===== config.mk =====
export PLATFORM = ihp-sg13g2
export DESIGN_NAME = pipe_ctrl
export DESIGN_NICKNAME = d
export VERILOG_FILES = /design/src/rtl/cpu_pkg.sv /design/src/rtl/pipe_ctrl.sv
export SDC_FILE = /design/constraint.sdc
export NUM_CORES = 1
export LEC_CHECK = 0
export ABC_AREA = 1
export ABC_CLOCK_PERIOD_IN_PS = 2200
export BUFFER_PORTS_ARGS = -buffer_cell sg13g2_buf_4
export CORE_MARGIN = 30
export CORE_UTILIZATION = 40
export CTS_BUF_LIST = sg13g2_buf_8 sg13g2_buf_16
export DETAILED_ROUTE_END_ITERATION = 7
export GPL_ROUTABILITY_DRIVEN = 0
export MAX_ROUTING_LAYER = Metal4
export PLACE_DENSITY = 0.76
export SLEW_MARGIN = 5
export SYNTH_ARGS = -nofsm -noshare
export SYNTH_HDL_FRONTEND = slang
export SYNTH_SLANG_ARGS = --single-unit
export TNS_END_PERCENT = 1

===== constraint.sdc =====
create_clock -name clk -period 2.2 [get_ports clk]
set_input_delay 0.44 -clock clk [delete_from_list [all_inputs] [get_ports clk]]
set_output_delay 0.44 -clock clk [all_outputs]
set_load 0.02 [all_outputs]

===== src/rtl/cpu_pkg.sv =====
// Shared pipeline definitions: stage indices, stall polarity and the controller state type.
// stall_vec turns per-stage stall requests into the monotonic hold vector.
package cpu_pkg;

  localparam int STAGE_NUM = 5;
  localparam int IF_STAGE  = 0;
  localparam int ID_STAGE  = 1;
  localparam int EX_STAGE  = 2;
  localparam int ME_STAGE  = 3;
  localparam int WB_STAGE  = 4;

  localparam logic        Stop     = 1'b1;
  localparam logic        NoStop   = 1'b0;
  localparam logic [31:0] ZeroWord = 32'h0000_0000;

  typedef enum logic [1:0] {
    RUN     = 2'd0,
    BR_WAIT = 2'd1,
    TRAP    = 2'd2
  } ctrl_state_e;

  // A stage must hold whenever it or any later stage (up to ME) is requesting a stall.
  function automatic logic [STAGE_NUM-1:0] stall_vec(input logic [3:0] reqs);
    logic [STAGE_NUM-1:0] v;
    v = {STAGE_NUM{NoStop}};
    for (int i = 0; i < 4; i++) begin
      if (|(reqs >> i)) begin
        v[i] = Stop;
      end else begin
        v[i] = NoStop;
      end
    end
    return v;
  endfunction

endpackage


===== src/rtl/pipe_ctrl.sv =====
// Pipeline hazard controller: stall vector, front-end kill, trap flush, PC redirect
// (deferred while fetch is busy) and a saturating fetch-stall cycle counter.
module pipe_ctrl
  import cpu_pkg::*;
#(
  parameter logic [31:0] TRAP_VEC = 32'h0000_0000,
  parameter int          CNT_W    = 32
) (
  input  logic                 clk,
  input  logic                 rstn,
  input  logic                 if_stall_req,
  input  logic                 id_stall_req,
  input  logic                 ex_stall_req,
  input  logic                 me_stall_req,
  input  logic                 br_taken,
  input  logic [31:0]          br_target,
  input  logic                 trap_req,
  output logic [STAGE_NUM-1:0] stall,
  output logic                 kill_front,
  output logic                 flush,
  output logic                 redirect_vld,
  output logic [31:0]          redirect_pc,
  output logic [CNT_W-1:0]     stall_cnt
);

  ctrl_state_e      state_q, state_d;
  logic [31:0]      tgt_q, tgt_d;
  logic [CNT_W-1:0] cnt_q, cnt_d;
  logic             br_acc_s;

  // Stall/kill/redirect decode and next-state for state, pending target and counter.
  always_comb begin
    stall        = stall_vec({me_stall_req, ex_stall_req, id_stall_req, if_stall_req});
    // A held EX stage will re-present its branch, so only take it when EX advances.
    br_acc_s     = br_taken & (stall[EX_STAGE] == NoStop);
    kill_front   = 1'b0;
    flush        = 1'b0;
    redirect_vld = 1'b0;
    redirect_pc  = ZeroWord;
    state_d      = state_q;
    tgt_d        = tgt_q;
    cnt_d        = cnt_q;

    case (state_q)
      RUN: begin
        if (trap_req) begin
          state_d = TRAP;
        end else if (br_acc_s && !if_stall_req) begin
          kill_front   = 1'b1;
          redirect_vld = 1'b1;
          redirect_pc  = br_target;
          state_d      = RUN;
        end else if (br_acc_s) begin
          tgt_d   = br_target;
          state_d = BR_WAIT;
        end else begin
          state_d = RUN;
        end
      end
      BR_WAIT: begin
        stall[IF_STAGE] = Stop;
        stall[ID_STAGE] = Stop;
        if (trap_req) begin
          tgt_d   = ZeroWord;
          state_d = TRAP;
        end else if (!if_stall_req) begin
          kill_front   = 1'b1;
          redirect_vld = 1'b1;
          redirect_pc  = tgt_q;
          tgt_d        = ZeroWord;
          state_d      = RUN;
        end else begin
          state_d = BR_WAIT;
        end
      end
      TRAP: begin
        stall        = {STAGE_NUM{NoStop}};
        flush        = 1'b1;
        redirect_vld = 1'b1;
        redirect_pc  = TRAP_VEC;
        tgt_d        = ZeroWord;
        state_d      = RUN;
      end
      default: begin
        state_d = RUN;
        tgt_d   = ZeroWord;
      end
    endcase

    if ((stall[IF_STAGE] == Stop) && (cnt_q != {CNT_W{1'b1}})) begin
      cnt_d = cnt_q + {{(CNT_W-1){1'b0}}, 1'b1};
    end else begin
      cnt_d = cnt_q;
    end
  end

  // Controller state, pending branch target and stall counter.
  always_ff @(posedge clk or negedge rstn) begin
    if (!rstn) begin
      state_q <= RUN;
      tgt_q   <= ZeroWord;
      cnt_q   <= {CNT_W{1'b0}};
    end else begin
      state_q <= state_d;
      tgt_q   <= tgt_d;
      cnt_q   <= cnt_d;
    end
  end

  assign stall_cnt = cnt_q;

endmodule

==> results of run 1 <==
## worst max-delay path: stages, from the launching register on
cell and delay, ps:
dfrbpq_2 190, nand2_2 80, nor3_2 110, nand4_1 100, buf_2 110, nor3_2 110
nand4_1 170, nor3_2 160, nand3_1 180, nor3_2 150, nand3_1 150, nor3_2 180
buf_1 110, nand3_1 80, buf_4 130, nor2b_2 90, nor2_1 50
## power breakdown
part | switching [mW] | total (mW) | internal (mW)
Combinational | 0.330 | 0.605 | 0.275
Clock | 0.431 | 1.54 | 1.10
Sequential | 0.0745 | 1.94 | 1.87
Total | 0.836 | 4.08 | 3.25
## synth_stat cells
| master | instances | area, um^2 |
|---|---|---|
| buf_2 | 1 | 9.07 |
| nor2_1 | 19 | 138 |
| a21oi_2 | 1 | 14.5 |
| and2_1 | 1 | 9.07 |
| xnor2_1 | 22 | 319 |
| nand2_2 | 1 | 10.9 |
| buf_1 | 23 | 167 |
| nor3_2 | 5 | 81.6 |
| nor2b_1 | 10 | 90.7 |
| dfrbpq_1 | 66 | 3230 |
| xor2_1 | 1 | 14.5 |
| a21oi_1 | 10 | 90.7 |
| nor3_1 | 9 | 81.6 |
| nor4_1 | 1 | 10.9 |
| nand2b_1 | 1 | 9.07 |
| inv_1 | 66 | 359 |
| and4_1 | 1 | 14.5 |
| tielo | 1 | 7.26 |
| nand2_1 | 42 | 305 |
| o21ai_1 | 74 | 671 |
| nand3_1 | 75 | 680 |
| nand4_1 | 3 | 32.7 |
## per-stage QoR
step                utilization [%]  total power [mW]  cell area (um^2)
finish                         59.3              4.08              9310
CTS                            58.2              4.10              9130
floorplan                         -              2.23              6350
detailed placement             52.9              2.55              8300
global route                   59.3              4.24              9310
global placement               52.9              2.53              8300
## layout by cell type, fill, tap and decap left out, drive strengths merged
master    n
xor2      1
and2      1
nor4      1
nand3    75
nand4     3
buf     205
inv      80
a21oi    11
xnor2    22
tielo     1
nor2     19
nand2    43
nor2b    10
and4      1
nor3     14
o21ai    74
nand2b    1
dfrbpq   66
## area by class of cell
class	instances	share of cell area, %
Timing Repair Buffer	188	24.1
Clock inverter	14	0.819
Inverter	66	3.90
Multi-Input combinational cell	276	28.2
Sequential cell	66	34.8
Clock buffer	17	8.05
Tie cell	1	0.0780
## worst max-delay path by stage
stage                            start            end  depth (start not counted)
final                     stall_cnt[0]  stall_cnt[29]                         16
after global routing      stall_cnt[0]  stall_cnt[29]                         16
after CTS                 stall_cnt[2]  stall_cnt[29]                         15
after detailed placement  stall_cnt[2]  stall_cnt[29]                         15
after global placement    stall_cnt[2]  stall_cnt[18]                         15
after floorplan           stall_cnt[0]   stall_cnt[0]                         13
## cell families (layout without fill, tap and decap cells)
group           count (synthesis)  after routing  synth area share [%]
simple gates                  168            168                  23.1
compound gates                 85             85                  12.2
xor+xnor                       23             23                  5.26
buf+inv                        90            285                  8.43
other cells                     1              1                 0.114
flops                          66             66                  50.9
## registers in the layout, indices dropped and copies added, names as in the netlist
register and flops:
state_q 2, stall_cnt 32, tgt_q 32
## layer usage
layer   wire, um  GRT usage (%)  part of all wire (%)
Metal5         0              -                     0
Metal2      9620           17.0                    61
Metal3      5850           8.36                    37
Metal4       367              0                   2.3
## repair_timing
action,in CTS,in global routing
pin swaps,0,9
resized for setup,1,16
setup buffers,0,15
endpoints found under the setup margin,12,32
==> impl_metrics.ini, run 1 <==
[die]
std_cell_rows = 33
die_w_um = 186
die_h_um = 186
pin_count = 112
fp.dieArea_um2 = 34600
tapCellCount = 0
floorplan.initialDensity_pct = 40.5
core_area_um2 = 15700

[route]
routedWlPerCell_um = 25.2
dr.first_iter.drc_count = 197
drcViolationCount = 0
firstDrtPassIters = 4
routed_wirelength_um = 15800
final_antenna_net_count = 0
viasPerCell = 5.47
vias = 3436

[cts]
cts_buffer_depth = 2
cts_hold_buf = 0
cts.htree.levels = 4
clkTransAtPathRegs_ps = 30
cts_tree = built
cts_root_buffer = buf_8
numCtsBuffers = 17
clk_latency_ps = 290
cts_sinks = 66

[global_route]
first_global_vias = 3451
grt_start_max_net_pins = 17
grt_pass1_wl_um = 23500
antenna_found_initial = 0
grt_usage_pct = 8.44
grt_overflow = 0

[timing]
finalHoldViolations = 0
clock.fmax_mhz = 443
slew_viol_final = 0
final.setup.tns_ps = -271
hold_slack_ps = 292
setup_ws_ps = -56.6
fin_crit_sh_pct = 103
drv_fanout = 1
rsz0062_at_grt = true
skew_ps = 5.66
setup_viol = 9
fin_crit_ps = 2260
max_slew.worst_pin.slew_ps = 335
slew_headroom_pct = 86.6

[cells_and_area]
insertedDiodeCount = 0
final_nets = 656
multi_input_area_um2 = 2630
final_cells = 628
syn2layout_area_growth_pct = 46.6
n_fill_cell = 816
seq_area_um2 = 3240
drive_gt1_share_pct = 25.3

[synthesis]
synthesis.nets = 473
netlist_area_um2 = 6350
synthCells = 433
yosys_warnings = 1
ys_seq_area_share_pct = 50.9
synth_cell_types = 22
ys_seq_elements = 66
postSynthAreaPerCell_um2 = 14.7

[setup_path]
cp_data_arrival_time_ps = 2420
reg2regPathDepth = 16
cp.required_ps = 2360
worstSetupPathType = register to register
worstPathMaxFanout = 6
start_kind = register
end_kind = register
timing.rr.start = stall_cnt[0]
r2r_end = stall_cnt[29]
regToRegSetupSlack_ps = -60

[outcome]
violations = fanout limit, setup timing
status = complete, but fails checks

[power]
ir_drop_v = 0.00947
p_leak_nw = 479
p_per_area_nw_per_um2 = 439

[hold_path]
hold_depth = 1
hold_class = register to register
whs_endpoint = state_q[1]
hold_path_startpoint = state_q[1]

[run]
maxCapViolations = 0

[place]
dp.cells = 582
place_ws_ps = -50.3
dp_hpwl_um = 13000
placement.io_buffers = 110
(Power assumes the default switching activity.)
==> run 2: changes to the inputs <==
--- a/config.mk
+++ b/config.mk
@@ -10,2 +10,3 @@
 export BUFFER_PORTS_ARGS = -buffer_cell sg13g2_buf_4
+export CORE_ASPECT_RATIO = 0.6
 export CORE_MARGIN = 30
--- a/constraint.sdc
+++ b/constraint.sdc
@@ -3,2 +3,2 @@
 set_output_delay 0.44 -clock clk [all_outputs]
-set_load 0.02 [all_outputs]
+set_load 0.05 [all_outputs]
==> impl_metrics.ini, run 2 (synthesis gave the netlist of run 1 again) <==
[outcome]
status = complete, but fails checks
violations = fanout limit, setup timing

[cells_and_area]
drive_gt1_share_pct = 25.1
syn2layout_area_growth_pct = 45.2
final_nets = 653
n_fill_cell = 840
final_cell_mix = buf_4 (111), inv_1 (79), nand3_1 (75)
layout_commonest_cell = buf_4
insertedDiodeCount = 0
final_cells = 625

[route]
wl_metal3_um = 7120
final_antenna_net_count = 0
metal4_length_um = 422
dr.first_iter.drc_count = 183
drcViolationCount = 0
routed_wirelength_um = 16500
wl_metal2_um = 8950
viasPerCell = 5.62
firstDrtPassIters = 4
vias = 3511
routedWlPerCell_um = 26.4

[setup_path]
start_kind = register
worstSetupPathType = register to register
worstPathMaxFanout = 6
cp.required_ps = 2380
cp_data_arrival_time_ps = 2410
end_kind = register

[timing]
finalHoldViolations = 0
hold_slack_ps = 303
fin_crit_ps = 2240
slew_viol_final = 0
skew_ps = 4.21
drv_fanout = 1
slew_headroom_pct = 86.9
clock.fmax_mhz = 447
rsz0062_at_grt = true
fin_crit_sh_pct = 102
max_slew.worst_pin.slew_ps = 327
setup_viol = 5
setup_ws_ps = -37.6

[global_route]
grt_usage_pct = 8.67
grt_pass1_wl_um = 24800
first_global_vias = 3696
grt_overflow = 0
grt_start_max_net_pins = 17
antenna_found_initial = 0

[power]
power.internal_mw = 3.25
clock_power_share_pct = 36.6
ir_drop_v = 0.00888
swShare_pct = 22.8
power_frac_comb_pct = 17.3
power.switching_uw = 961
p_per_area_nw_per_um2 = 456
p_leak_nw = 452
pwr-share-seq_pct = 46.0

[die]
die_h_um = 158
std_cell_rows = 25
floorplan.initialDensity_pct = 41.4
pin_count = 112
tapCellCount = 0
fp.dieArea_um2 = 35100
core_area_um2 = 15300
die_w_um = 223

[cts]
cts_root_buffer = buf_8
clk_latency_ps = 290
numCtsBuffers = 17
cts.htree.levels = 4
clkTransAtPathRegs_ps = 30
cts_sinks = 66
cts_buffer_depth = 2
cts_tree = built

[place]
placement.io_buffers = 110
dp.cells = 580
dp_hpwl_um = 13500

[hold_path]
hold_class = register to register

[run]
maxCapViolations = 0
[run 2: cell types whose count changed in the layout (fill, tap and decap cells not counted), moves of 2 or more]
cell,delta
buf_1,-4
nand2_2,-2
buf_4,-3
nand2_1,+2
buf_8,-3
buf_2,+7
[run 2: critical path: stages, from the launching register on]
cell,delay [ps]
dfrbpq_2,190
nand2_2,70
nor3_2,120
nand4_1,160
buf_2,120
nor3_2,100
nand4_1,180
nor3_2,160
nand3_1,150
nor3_2,140
nand3_1,140
nor3_2,150
nand3_1,120
buf_2,140
buf_1,90
a21oi_2,60
nor2b_1,40
[run 2: routing by layer]
layer,vias up,GRT usage [%],part of all wire [%]
Metal5,-,-,0
Metal4,0,0.140,2.6
Metal1,1846,-,-
Metal2,1600,15.4,54
Metal3,65,10.1,43
[run 2: area by class of cell]
class / count / area (um^2) / area share, %
tie cells: 1 / 7.26 / 0.0787
clock inverters: 14 / 76.2 / 0.827
multi-input cells: 276 / 2620 / 28.4
repair buffers: 185 / 2170 / 23.5
flip-flops and latches: 66 / 3240 / 35.1
inverters: 66 / 361 / 3.92
clock buffers: 17 / 749 / 8.13
[run 2: power groups by stage]
| stage | Clock, mW | Combinational, mW | Sequential (mW) |
|---|---|---|---|
| after floorplan | 0 | 0.252 | 2.10 |
| after global routing | 1.61 | 0.790 | 1.95 |
| final | 1.54 | 0.728 | 1.94 |
| after detailed placement | 0 | 0.701 | 1.96 |
| after global placement | 0 | 0.690 | 1.95 |
| after CTS | 1.57 | 0.708 | 1.94 |
[run 2: path summary, 6_finish.rpt]
path	slack [ps]	start	cells past startpoint	to
worst max-delay path	-40	stall_cnt[0]	16	stall_cnt[3]
worst min-delay path	300	state_q[1]	1	state_q[1]
worst max register to register	-40	stall_cnt[0]	16	stall_cnt[3]
worst min register to register	300	state_q[1]	1	state_q[1]
max in group asynchronous	1310	rstn	3	stall_cnt[17]
min in group asynchronous	350	rstn	1	tgt_q[14]
[run 2: stage by stage]
stage	instance area (um^2)	power (mW)	utilization (%)	setup WS, ps	setup TNS (ps)
floorplan	6350	2.35	-	2.48	0
global placement	8240	2.64	53.7	78.3	0
detailed placement	8240	2.66	53.7	-26.8	-167
CTS	9100	4.22	59.3	-0.0975	-0.0975
global route	9220	4.36	60.1	-181	-2590
finish	9220	4.21	60.1	-37.6	-92.9
[run 2: timing repair]
action | in CTS | in global routing
pin swaps | 1 | 9
hold buffers | 0 | 0
endpoints found under the setup margin | 16 | 32
setup buffers | 3 | 11
resized for setup | 2 | 10
